### config.mk
export PLATFORM = ihp-sg13g2
export DESIGN_NAME = toggle_event_rx_flat
export DESIGN_NICKNAME = d
export VERILOG_FILES = /design/src/rtl/toggle_event_rx_if.sv /design/src/rtl/toggle_event_rx.sv /design/src/flat_wrapper.sv
export SDC_FILE = /design/constraint.sdc
export NUM_CORES = 1
export LEC_CHECK = 0
export BUFFER_PORTS_ARGS = -buffer_cell sg13g2_buf_2
export CELL_PAD_IN_SITES_DETAIL_PLACEMENT = 0
export CELL_PAD_IN_SITES_GLOBAL_PLACEMENT = 2
export CORE_ASPECT_RATIO = 0.9
export CORE_UTILIZATION = 40
export DETAILED_ROUTE_END_ITERATION = 6
export PLACE_DENSITY_LB_ADDON = 0.05
export SLEW_MARGIN = 20
export SYNTH_ARGS = -nofsm -noshare
export SYNTH_HDL_FRONTEND = slang
export SYNTH_SLANG_ARGS = --single-unit
export TNS_END_PERCENT = 50
### constraint.sdc
create_clock -name clk -period 2.4 [get_ports clk]
set_clock_uncertainty 0.1 [all_clocks]
set_input_delay 0.36 -clock clk [delete_from_list [all_inputs] [get_ports clk]]
set_output_delay 0.36 -clock clk [all_outputs]
set_load 0.01 [all_outputs]
### src/rtl/toggle_event_rx_if.sv
// Event-side bundle of toggle_event_rx: toggle input, consumer handshake and status outputs.
// master = consumer/driver of tog_in, slave = the receiver.
interface toggle_event_rx_if #(
  parameter int CNT_W = 16
);
  logic             tog_in;
  logic             ack;
  logic             clr;
  logic             evt_pulse;
  logic             evt_valid;
  logic [CNT_W-1:0] evt_cnt;
  logic             overflow;
  logic             stall;

  modport master (
    output tog_in, ack, clr,
    input  evt_pulse, evt_valid, evt_cnt, overflow, stall
  );

  modport slave (
    input  tog_in, ack, clr,
    output evt_pulse, evt_valid, evt_cnt, overflow, stall
  );
endinterface

### src/rtl/toggle_event_rx.sv
// Toggle-link receiver: synchronise tog_in, turn each level change into pulse, pending event and count.
// Optional idle-stall detector enabled by defining TOG_RX_TIMEOUT_EN.
//
// state  | meaning
// ST_ARM | settling after reset; prev follows the synchronised level, no events
// ST_RUN | every level change of the synchronised input is an event
module toggle_event_rx #(
  parameter int SYNC_STAGES = 2,
  parameter int CNT_W       = 16,
  parameter int PEND_W      = 3,
  parameter int TIMEOUT     = 1024
) (
  input  logic               clk,
  input  logic               reset,
  toggle_event_rx_if.slave   bus
);

  typedef enum logic {ST_ARM, ST_RUN} state_t;

  localparam int ARM_W = $clog2(SYNC_STAGES + 1);

  state_t             state_q, state_d;
  logic [SYNC_STAGES-1:0] sync_q;
  logic [ARM_W-1:0]   arm_q, arm_d;
  logic               prev_q, prev_d;
  logic [PEND_W-1:0]  pend_q, pend_d;
  logic [CNT_W-1:0]   cnt_q, cnt_d;
  logic               pulse_q, pulse_d;
  logic               ovf_q, ovf_d;

  logic sync_out, detect, take, full, ovf_set;

  always_ff @(posedge clk or posedge reset) begin
    if (reset) sync_q <= '0;
    else       sync_q <= {sync_q[SYNC_STAGES-2:0], bus.tog_in};
  end

  assign sync_out = sync_q[SYNC_STAGES-1];
  assign detect   = (state_q == ST_RUN) && (sync_out ^ prev_q);
  assign take     = bus.ack && (pend_q != '0);
  assign full     = &pend_q;

  always_comb begin
    state_d = state_q;
    arm_d   = arm_q;
    prev_d  = sync_out;
    pend_d  = pend_q;
    cnt_d   = cnt_q;
    pulse_d = detect;
    ovf_d   = ovf_q;
    ovf_set = 1'b0;

    case (state_q)
      ST_ARM: begin
        if (arm_q == '0) state_d = ST_RUN;
        else             arm_d   = arm_q - 1'b1;
      end
      ST_RUN: ;
      default: state_d = ST_ARM;
    endcase

    // a simultaneous detect and accepted ack cancel out
    if (detect && !take) begin
      if (full) ovf_set = 1'b1;
      else      pend_d  = pend_q + 1'b1;
    end else if (!detect && take) begin
      pend_d = pend_q - 1'b1;
    end

    if (bus.clr)     cnt_d = detect ? CNT_W'(1) : '0;
    else if (detect) cnt_d = cnt_q + 1'b1;

    if (ovf_set)      ovf_d = 1'b1;
    else if (bus.clr) ovf_d = 1'b0;
  end

  always_ff @(posedge clk or posedge reset) begin
    if (reset) begin
      state_q <= ST_ARM;
      arm_q   <= ARM_W'(SYNC_STAGES);
      prev_q  <= 1'b0;
      pend_q  <= '0;
      cnt_q   <= '0;
      pulse_q <= 1'b0;
      ovf_q   <= 1'b0;
    end else begin
      state_q <= state_d;
      arm_q   <= arm_d;
      prev_q  <= prev_d;
      pend_q  <= pend_d;
      cnt_q   <= cnt_d;
      pulse_q <= pulse_d;
      ovf_q   <= ovf_d;
    end
  end

  assign bus.evt_pulse = pulse_q;
  assign bus.evt_valid = (pend_q != '0);
  assign bus.evt_cnt   = cnt_q;
  assign bus.overflow  = ovf_q;

`ifdef TOG_RX_TIMEOUT_EN
  localparam int IDLE_W = $clog2(TIMEOUT + 1);

  logic [IDLE_W-1:0] idle_q, idle_d;
  logic              stall_q, stall_d;

  // saturating idle counter; stall rises on the edge that completes TIMEOUT quiet cycles
  always_comb begin
    idle_d  = idle_q;
    stall_d = stall_q;
    if (state_q == ST_RUN) begin
      if (detect) begin
        idle_d  = '0;
        stall_d = 1'b0;
      end else begin
        if (idle_q != IDLE_W'(TIMEOUT)) idle_d = idle_q + 1'b1;
        stall_d = stall_q | (idle_q >= IDLE_W'(TIMEOUT - 1));
      end
    end
  end

  always_ff @(posedge clk or posedge reset) begin
    if (reset) begin
      idle_q  <= '0;
      stall_q <= 1'b0;
    end else begin
      idle_q  <= idle_d;
      stall_q <= stall_d;
    end
  end

  assign bus.stall = stall_q;
`else
  assign bus.stall = 1'b0;
`endif

endmodule
### src/flat_wrapper.sv
// flat-port wrapper written by rule: the top's interface ports become plain ports
module toggle_event_rx_flat 
#(
  parameter int SYNC_STAGES = 2,
  parameter int CNT_W       = 16,
  parameter int PEND_W      = 3,
  parameter int TIMEOUT     = 1024
)
  (clk, reset, bus_tog_in, bus_ack, bus_clr, bus_evt_pulse, bus_evt_valid, bus_evt_cnt, bus_overflow, bus_stall);
  toggle_event_rx_if #(.CNT_W(CNT_W)) bus_i ();
  input  logic clk;
  input  logic reset;
  input wire logic [$bits(bus_i.tog_in)-1:0] bus_tog_in;
  input wire logic [$bits(bus_i.ack)-1:0] bus_ack;
  input wire logic [$bits(bus_i.clr)-1:0] bus_clr;
  output wire logic [$bits(bus_i.evt_pulse)-1:0] bus_evt_pulse;
  output wire logic [$bits(bus_i.evt_valid)-1:0] bus_evt_valid;
  output wire logic [$bits(bus_i.evt_cnt)-1:0] bus_evt_cnt;
  output wire logic [$bits(bus_i.overflow)-1:0] bus_overflow;
  output wire logic [$bits(bus_i.stall)-1:0] bus_stall;
  assign bus_i.tog_in = bus_tog_in;
  assign bus_i.ack = bus_ack;
  assign bus_i.clr = bus_clr;
  assign bus_evt_pulse = bus_i.evt_pulse;
  assign bus_evt_valid = bus_i.evt_valid;
  assign bus_evt_cnt = bus_i.evt_cnt;
  assign bus_overflow = bus_i.overflow;
  assign bus_stall = bus_i.stall;
  toggle_event_rx #(.SYNC_STAGES(SYNC_STAGES), .CNT_W(CNT_W), .PEND_W(PEND_W), .TIMEOUT(TIMEOUT)) u_core (.clk(clk), .reset(reset), .bus(bus_i));
endmodule
==> run metrics, run 1 <==
Clk Tree Root Cell buf_4; Startpoint Class register; crit share post-route 0.575; Final Max Tran Viols 0; Die Ht 109 um; # rows 19; post-route total power 951 uW; Fin Hold WS 0.0981 ns; # DRC 0; total CTS buffers 5; vias post-DR 1083; placed wire-length estimate 3200 um; Crit Path Max Fanout 8; P per Cell Area 348 nW/um^2; outcome completed; Tmin final 1.38 ns; unrepaired setup endpoints after global routing no; Core Region 5890 um^2; Final Setup Violations 0; vias in the first global route 1127; first-pass GRT wire length 6740 um; ANT cells 0; nets 177; WL final 4140 um; largest net degree at the start of global routing 9; total nets after synthesis 145; post-synth cell types 25; die area 12800 um^2; H-tree depth 2; post-CTS setup buffer count 0; filler instances 373; buffers and inverters on the worst path 1; crit path capture type register; initial antenna violation count 0; synthesized area 2440 um^2; Initial DRT Pass Iterations 4; clock sink total 27; IO Port Bufs 23; Total GRT Usage 0.0472; max-fanout violation count 0; Leak 0.206 uW; CTS tree built; Max Freq 0.725 GHz; Critical Path AT 1.35 ns; Starting Density 0.415; post-CTS sizing 0; fraction of layout cells with a size suffix above 1 0.164; Hold Path Origin u_core.sync_q[0]; max cap viols 0; total gr overflow 0; crit-path max cell delay 0.32 ns; flops & latches, synth 27; critical path class reg2reg; CP max-delay cell xor2_1; Least-Margin Pin Slew 0.336 ns; Reg2Reg Launch Point u_core.sync_q[1]; tap cells 0; clock latency on the worst-skew pair 0.20 ns; Sum Neg Setup Slack 0 ns; Routed Antenna Nets 0; Multi-input gate area 989 um^2; Crit. Startpoint u_core.sync_q[1]; Ports 25; First DRT Iteration DRCs 30; sequential-to-total area share from yosys stat 0.541; Register Area 1320 um^2; Clock Path Buffers 2; Worst-path clk slew 0.05 ns; vias per cell 6.33; CP top delay family simple AND/OR/NAND/NOR gates; Mapped Cells 140; Hold Fails Final Rpt 0; cts hold-fix bufs 0; layout overhead on the synthesized area 11.7%; worst path required time 2.37 ns; Die X 117 um; CP cell instances xor2_1 -> nand4_1 -> buf_1 -> or3_1 -> a21oi_1; RD Place Congestion 0.473; Hold Path Class reg2reg; worst vdd ir 2.56 mV; Syn. warnings 1; wire per inst 24.2 um; Avg Inst Size Synth 17.5 um^2; relative slew slack 0.866
-- through the flow --
step | instances | setup WS (ns) | instance area, um^2 | util
after floorplan | 140 | 1.27 | 2440 | -
after global placement | 165 | 1.11 | 2650 | 0.450
after detailed placement | 165 | 1.04 | 2650 | 0.450
after CTS | 171 | 1.02 | 2730 | 0.463
after global routing | 171 | 0.927 | 2730 | 0.463
final | 171 | 1.02 | 2730 | 0.463
-- registers in the layout, summed over array words and instances (netlist names) --
name / flops
u_core.bus.evt_cnt: 16
u_core.pend_q: 3
u_core.arm_q: 2
u_core.sync_q: 2
u_core.bus.evt_pulse: 1
u_core.bus.overflow: 1
u_core.prev_q: 1
u_core.state_q: 1
-- cells in the mapped netlist --
| master | instances | area (um^2) |
|---|---|---|
| dfrbpq_1 | 27 | 1320 |
| buf_1 | 6 | 43.5 |
| nand2b_1 | 4 | 36.3 |
| nand3b_1 | 1 | 12.7 |
| buf_4 | 2 | 29.0 |
| and4_1 | 3 | 43.5 |
| nor2_1 | 12 | 87.1 |
| nor2b_1 | 5 | 45.4 |
| a21o_1 | 4 | 50.8 |
| nor3_1 | 2 | 18.1 |
| nor4_1 | 1 | 10.9 |
| a221oi_1 | 4 | 58.1 |
| buf_2 | 1 | 9.07 |
| or3_1 | 9 | 114 |
| nand4_1 | 4 | 43.5 |
| xor2_1 | 5 | 72.6 |
| a21oi_1 | 10 | 90.7 |
| xnor2_1 | 5 | 72.6 |
| inv_1 | 8 | 43.5 |
| nand2_1 | 7 | 50.8 |
| tielo | 1 | 7.26 |
| nand3_1 | 4 | 36.3 |
| o21ai_1 | 12 | 109 |
| mux2_1 | 1 | 18.1 |
| and2_1 | 2 | 18.1 |
-- final timing paths --
check	end	slack (ns)	cells after the start
min in group asynchronous	u_core.bus.evt_cnt[2]	0.33	2
max reg2reg	u_core.bus.evt_cnt[12]	1.02	5
min	u_core.sync_q[1]	0.1	0
max in group asynchronous	u_core.bus.evt_cnt[5]	1.38	4
min reg2reg	u_core.sync_q[1]	0.1	0
max	u_core.bus.evt_cnt[12]	1.02	5
-- per-layer routing --
metal,global-route usage,wire length (um),share of wire
Metal5,0,0,0
Metal4,0,13,0.0031
Metal3,0.0801,1970,0.48
Metal2,0.112,2160,0.52
-- cells by family (layout without fill, tap and decap cells) --
logic type / count (synthesis) / after routing / share of synthesized area
compound gates: 30 / 30 / 0.126
mux: 1 / 1 / 0.00742
xor+xnor: 10 / 10 / 0.0594
buf+inv: 17 / 48 / 0.0512
flops: 27 / 27 / 0.541
other cells: 1 / 1 / 0.00297
simple gates: 54 / 54 / 0.212
-- power breakdown --
group | internal [uW] | switching [uW]
sequential | 643 | 15.0
combinational | 50.2 | 69.2
clock | 78.4 | 94.6
-- cell usage in the layout (no fill, tap or decap), types with 7 or more instances in the layout --
cell / netlist / routed
a21oi_1: 10 / 10
buf_1: 6 / 11
buf_2: 1 / 23
dfrbpq_1: 27 / 27
inv_1: 8 / 9
nand2_1: 7 / 7
nor2_1: 12 / 12
o21ai_1: 12 / 12
or3_1: 9 / 9
-- area by class of cell --
class | instances | share of cell area
timing repair buffer | 34 | 0.106
sequential | 27 | 0.485
multi-input combinational | 95 | 0.362
clock inverter | 1 | 0.00199
tie | 1 | 0.00266
inverter | 8 | 0.0160
clock buffer | 5 | 0.0266
Power figures use the tool's default switching activity.
==> inputs of run 2 (changes only) <==
--- a/config.mk
+++ b/config.mk
@@ -5,11 +5,12 @@
 export SDC_FILE = /design/constraint.sdc
 export NUM_CORES = 1
 export LEC_CHECK = 0
+export ABC_AREA = 1
 export BUFFER_PORTS_ARGS = -buffer_cell sg13g2_buf_2
 export CELL_PAD_IN_SITES_DETAIL_PLACEMENT = 0
 export CELL_PAD_IN_SITES_GLOBAL_PLACEMENT = 2
 export CORE_ASPECT_RATIO = 0.9
-export CORE_UTILIZATION = 40
+export CORE_UTILIZATION = 36
 export DETAILED_ROUTE_END_ITERATION = 6
 export PLACE_DENSITY_LB_ADDON = 0.05
 export SLEW_MARGIN = 20
==> constraint.sdc (replaced) <==
create_clock -name clk -period 1.3 [get_ports clk]
set_clock_uncertainty 0.1 [all_clocks]
set_input_delay 0.195 -clock clk [delete_from_list [all_inputs] [get_ports clk]]
set_output_delay 0.195 -clock clk [all_outputs]
set_load 0.01 [all_outputs]
==> run metrics, run 2 <==
outcome completed; synthesized area 2150 um^2 (-12%); WL final 3480 um (-16%); initial antenna violation count 0 (unchanged); filler instances 375 (+0.54%); critical path class reg2reg; vias per cell 5.43 (-14%); R2R depth 8 (+3); Metal3 routed WL 1710 um (-13%); commonest non-fill, non-tap cell in the layout buf_2; worst slack at placement 0.108 ns (-0.930 ns); Core Region 5830 um^2 (-1.2%); most frequent cells after synthesis dfrbpq_1 (27), nor2_1 (20), nand2_1 (15); sequential-to-total area share from yosys stat 0.616 (+0.0750); worst path required time 1.28 ns (-1.09 ns); Final Max Tran Viols 0 (unchanged); clock latency on the worst-skew pair 0.19 ns (about the same); Ports 25 (unchanged); # rows 19 (unchanged); vias in the first global route 936 (-17%); Clock Path Buffers 2 (unchanged); Worst-path clk slew 0.05 ns (about the same); Hold Path Class in2reg; mux cell area share after synthesis 0.00845 (+0.00103); clock sink total 27 (unchanged); Syn. warnings 1 (unchanged); IO Port Bufs 23 (unchanged); relative slew slack 0.919 (+0.0531); area fraction of the dominant cell type after synthesis 0.616 (+0.0750); Hold Fails Final Rpt 0 (unchanged); Critical Path AT 1.15 ns (-0.20 ns); total nets after synthesis 128 (-12%); Metal4 wire len 31 um (+140%); Setup WS post-layout 0.124 ns (-0.897 ns); xor and xnor fraction of the mapped netlist area 0.0270 (-0.0323); post-synth cell types 22 (-12%); Avg Inst Size Synth 17.5 um^2 (about the same); H-tree depth 2 (unchanged); vias post-DR 875 (-19%); flop2flop setup slack 0.12 ns (-0.90 ns); Initial DRT Pass Iterations 3 (-1); post-route total power 1760 uW (+85%); largest family of logic cells by synthesized area simple AND/OR/NAND/NOR gates; worst vdd ir 5.56 mV (+120%); simple-gate share of the synthesized area 0.268 (+0.0564); crit share post-route 0.904 (+0.330); Total GRT Usage 0.0402 (-0.00696); Final Setup Violations 0 (unchanged); most common cell in the netlist dfrbpq_1; first-pass GRT wire length 5590 um (-17%); fraction of layout cells with a size suffix above 1 0.267 (+0.103); Main synth FF type dfrbpq_1; largest net degree at the start of global routing 9 (unchanged); Fin Hold WS 0.0994 ns (+0.00127 ns); max FFs per register 16 (unchanged); Least-Margin Pin Slew 0.203 ns (-0.133 ns); max cap viols 0 (unchanged); most frequent cells in the layout buf_2 (24), dfrbpq_1 (23), nor2_1 (19), nand2_1 (14), inv_1 (12); P per Cell Area 697 nW/um^2 (+100%); Synth area leader dfrbpq_1; Register Area 1330 um^2 (+0.55%); ANT cells 0 (unchanged); flops & latches, synth 27 (unchanged); CTS tree built; placed wire-length estimate 2650 um (-17%); Min-Delay Endpoint u_core.bus.evt_cnt[3]; Crit Path Max Fanout 4 (-4); largest cells by area after synthesis dfrbpq_1 (62%), nor2_1 (6.8%), nand2_1 (5.1%), nor3_1 (4.6%), o21ai_1 (3.0%); Starting Density 0.368 (-0.0462); max-fanout violation count 0 (unchanged); Hold Path Depth 2 (+2); Reg2Reg Launch Point u_core.bus.evt_cnt[5]; crit path capture type register; Max Freq 0.851 GHz (+17%); Leak 0.215 uW (+4.5%); Routed Antenna Nets 0 (unchanged); # DRC 0 (unchanged); complex-gate fraction of the synthesized area 0.0423 (-0.0839); Mapped Cells 123 (-12%); Die X 116 um (-0.86%); Die Ht 108 um (-0.82%); WL Metal2 1740 um (-20%); tap cells 0 (unchanged); Startpoint Class register; Hold Path Origin bus_clr; Multi-input gate area 749 um^2 (-24%); Clk Tree Root Cell buf_4; total CTS buffers 5 (unchanged); Tmin final 1.18 ns (-0.203 ns); total gr overflow 0 (unchanged); layout overhead on the synthesized area 17.6%; wire per inst 21.6 um (-11%); nets 167 (-5.6%); die area 12600 um^2 (-1.7%); First DRT Iteration DRCs 43 (+43%); RD Place Congestion 0.470 (-0.61%); R2R Path End u_core.bus.evt_cnt[14]
[run 2: changes by cell type in the layout (fill, tap and decap cells not counted), sizes merged, moves of 3 or more]
cell    change
nand2      +11
nor3       +10
nor2        +9
or3         -9
a21oi       -7
o21ai       -5
a21o        -4
a221oi      -4
xor2        -4
and2        +3
and4        -3
inv         +3
[run 2: final cells by class]
type,count,area share
Clock inverter,1,0.00216
Multi-Input combinational cell,82,0.297
Inverter,11,0.0237
Sequential cell,27,0.527
Timing Repair Buffer,34,0.119
Tie cell,1,0.00288
Clock buffer,5,0.0288
[run 2: worst max path at each step]
| stage | start | endpoint | depth (start not counted) |
|---|---|---|---|
| 6_report | u_core.bus.evt_cnt[5] | u_core.bus.evt_cnt[14] | 8 |
| 5_1_grt | u_core.bus.evt_cnt[5] | u_core.bus.evt_cnt[14] | 8 |
| 3_3_place_gp | u_core.bus.evt_cnt[4] | u_core.bus.evt_cnt[15] | 7 |
| 2_1_floorplan | u_core.bus.evt_cnt[4] | u_core.bus.evt_cnt[15] | 7 |
| 3_5_place_dp | u_core.sync_q[1] | u_core.bus.evt_cnt[15] | 8 |
| 4_1_cts | u_core.bus.evt_cnt[0] | u_core.bus.evt_cnt[15] | 7 |
[run 2: kinds of logic (layout without fill, tap and decap cells)]
logic type	count (synthesis)	count (layout)
other	1	1
and+or+nand+nor	67	67
AOI/OAI and AO/OA	10	10
muxes	1	1
DFF	27	27
xor gates and xnor gates	4	4
buffers and inverters	13	51
[run 2: worst max-delay path, cell delays in order (launching register included)]
cell	delay, ns
dfrbpq_1	0.23
nand2_2	0.08
nor2_2	0.07
nand3_1	0.13
nor3_2	0.16
buf_1	0.11
and2_1	0.09
nor2_1	0.04
nor2_1	0.06
[run 2: timing repair]
action / CTS / global route
hold buffers: 1 / 0
setup buffers: 0 / 4
hold endpoints to repair: 1 / 0
endpoints found under the setup margin: 0 / 2
resized for setup: 0 / 6
[run 2: stage by stage]
| step | std cells | TNS, ns | util | cell area, um^2 |
|---|---|---|---|---|
| 3_3_place_gp | 150 | 0 | 0.410 | 2390 |
| 4_1_cts | 157 | 0 | 0.426 | 2480 |
| 5_1_grt | 161 | -0.0174 | 0.433 | 2520 |
| 2_1_floorplan | 123 | 0 | - | 2150 |
| 3_5_place_dp | 150 | 0 | 0.410 | 2390 |
| 6_report | 161 | 0 | 0.433 | 2520 |
[run 2: metal layers]
| metal | part of all wire | global-route usage |
|---|---|---|
| Metal2 | 0.50 | 0.0916 |
| Metal3 | 0.49 | 0.0715 |
| Metal4 | 0.0089 | 0 |
| Metal5 | 0 | 0 |
[run 2: power by group]
part | total [uW] | internal (uW) | switching (uW)
Clock | 317 | 145 | 172
Sequential | 1240 | 1210 | 31.9
Combinational | 202 | 97.6 | 104
==> inputs of run 3 (changes only) <==
--- a/config.mk
+++ b/config.mk
@@ -10,6 +10,7 @@
 export CELL_PAD_IN_SITES_DETAIL_PLACEMENT = 0
 export CELL_PAD_IN_SITES_GLOBAL_PLACEMENT = 2
 export CORE_ASPECT_RATIO = 0.9
+export CORE_MARGIN = 20
 export CORE_UTILIZATION = 36
 export DETAILED_ROUTE_END_ITERATION = 6
 export PLACE_DENSITY_LB_ADDON = 0.05
==> run metrics, run 3 (synthesis results as in run 2) <==
Final Setup Violations 0 (unchanged); Hold Fails Final Rpt 0 (unchanged); most frequent CP cell nand2_2; buffers and inverters on the worst path 1 (unchanged); Routed Antenna Nets 0 (unchanged); IO Port Bufs 23 (unchanged); relative slew slack 0.906 (-0.0132); placed wire-length estimate 2720 um (+2.8%); Die Ht 113 um (+4.6%); tap cells 0 (unchanged); crit-path max cell delay 0.19 ns (-0.04 ns); CP cell instances nand2_2 -> nand2_2 -> nor2_2 -> nand2_2 -> buf_4 -> nor3_2 -> nand3_1 -> nand2b_2 -> nor2b_2; Hold Path Class in2reg; vias per cell 5.36 (-1.4%); initial antenna violation count 0 (unchanged); Hold Path Origin bus_clr; outcome completed; max FFs per register 16 (unchanged); Clock Path Buffers 2 (unchanged); total CTS buffers 5 (unchanged); worst path required time 1.28 ns (about the same); commonest non-fill, non-tap cell in the layout dfrbpq_1; Critical Path AT 1.20 ns (+0.05 ns); Max Freq 0.824 GHz (-3.2%); Die X 121 um (+4.3%); largest net degree at the start of global routing 9 (unchanged); CP max-delay cell dfrbpq_1; fraction of layout cells with a size suffix above 1 0.240 (-0.0276); CTS tree built; total gr overflow 0 (unchanged); Reg2Reg Launch Point u_core.sync_q[1]; clock sink total 27 (unchanged); R2R depth 9 (+1); H-tree depth 2 (unchanged); clock latency on the worst-skew pair 0.20 ns (about the same); Min-Delay Endpoint u_core.bus.evt_cnt[12]; crit path capture type register; layout overhead on the synthesized area 19.5%; nets 173 (+3.6%); vias in the first global route 936 (unchanged); Metal3 routed WL 1750 um (+2.2%); Leak 0.194 uW (-9.7%); Least-Margin Pin Slew 0.237 ns (+0.0332 ns); critical path class reg2reg; Worst-path clk slew 0.05 ns (about the same); Initial DRT Pass Iterations 4 (+1); Setup WS post-layout 0.0861 ns (-0.0383 ns); die area 13700 um^2 (+9.1%); Core Region 5520 um^2 (-5.3%); Tmin final 1.21 ns (+0.0383 ns); Fin Hold WS 0.0709 ns (-0.0285 ns); Startpoint Class register; Clk Tree Root Cell buf_4; RD Place Congestion 0.501 (+6.7%); crit share post-route 0.934 (+0.0295); WL final 3550 um (+2.0%); worst vdd ir 5.56 mV (about the same); Ports 25 (unchanged); max-fanout violation count 0 (unchanged); R2R Path End u_core.bus.evt_cnt[15]; Hold Path Depth 2 (unchanged); ANT cells 0 (unchanged); P per Cell Area 687 nW/um^2 (-1.5%); Crit Path Max Fanout 5 (+1); worst slack at placement 0.0690 ns (-0.0394 ns); CP top delay family simple AND/OR/NAND/NOR gates; wire per inst 21.3 um (-1.6%); First DRT Iteration DRCs 23 (-47%); Metal4 wire len 7 um (-77%); most frequent cells in the layout dfrbpq_1 (25), buf_2 (23), nor2_1 (19), nand2_1 (15), buf_1 (15); max cap viols 0 (unchanged); # DRC 0 (unchanged); # rows 18 (-1); first-pass GRT wire length 5610 um (+0.38%); top sig layer Metal4; WL Metal2 1790 um (+3.2%); vias post-DR 895 (+2.3%); Total GRT Usage 0.0380 (-0.00224); Starting Density 0.389 (+0.0205); Final Max Tran Viols 0 (unchanged); flop2flop setup slack 0.09 ns (-0.04 ns)
==> run 3: cell types whose count changed in the layout (fill, tap and decap cells not counted), sizes merged <==
cell	previous run	this run
buf	38	44
==> run 3: metrics by stage <==
step / utilization / total power (uW) / std cells / TNS (ns) / area, um^2
after floorplan: - / 1390 / 123 / 0 / 2150
after global placement: 0.432 / 1460 / 150 / 0 / 2380
after detailed placement: 0.432 / 1460 / 150 / 0 / 2380
after CTS: 0.449 / 1780 / 157 / 0 / 2480
after global routing: 0.465 / 1830 / 167 / -0.00431 / 2570
final: 0.465 / 1760 / 167 / 0 / 2570
==> run 3: cell type report <==
cell class	count	area, um^2
fillers	341	2950
flip-flops and latches	27	1330
multi-input cells	82	746
inverters	11	59.9
clock inverters	1	5.44
repair buffers	40	348
tie cells	1	7.26
clock buffers	5	72.6
==> run 3: worst reg2reg max path, delay by kind of cell (launching register included) <==
kind	cells	stage delay, ns
simple gates	8	0.72
flops	1	0.19
buf+inv	1	0.09
==> run 3: power by group <==
part           internal, uW  switching (uW)
clock                   145             175
sequential             1210            32.9
combinational          98.4             105
total                  1450             312
==> run 3: metal layers <==
layer   global-route usage  up-vias
Metal1                   -      501
Metal2              0.0822      388
Metal3              0.0707        6
Metal4                   0        0
Metal5                   0        -
==> run 3: worst max-delay path by stage <==
| stage | startpoint | end | slack (ns) | cells after the start |
|---|---|---|---|---|
| after floorplan | u_core.bus.evt_cnt[4] | u_core.bus.evt_cnt[15] | 0.21 | 7 |
| after global placement | u_core.bus.evt_cnt[4] | u_core.bus.evt_cnt[15] | 0.12 | 7 |
| after detailed placement | u_core.sync_q[1] | u_core.bus.evt_cnt[15] | 0.07 | 8 |
| after CTS | u_core.sync_q[1] | u_core.bus.evt_cnt[15] | 0.05 | 8 |
| after global routing | u_core.sync_q[1] | u_core.bus.evt_cnt[15] | -0.004 | 9 |
| final | u_core.sync_q[1] | u_core.bus.evt_cnt[15] | 0.09 | 9 |
==> run 3: what timing repair did <==
action,4_1_cts,5_1_grt
setup buffers,0,10
endpoints found under the setup margin,0,3
hold buffers,1,0
endpoints found under the hold margin,1,0
resized for setup,0,3
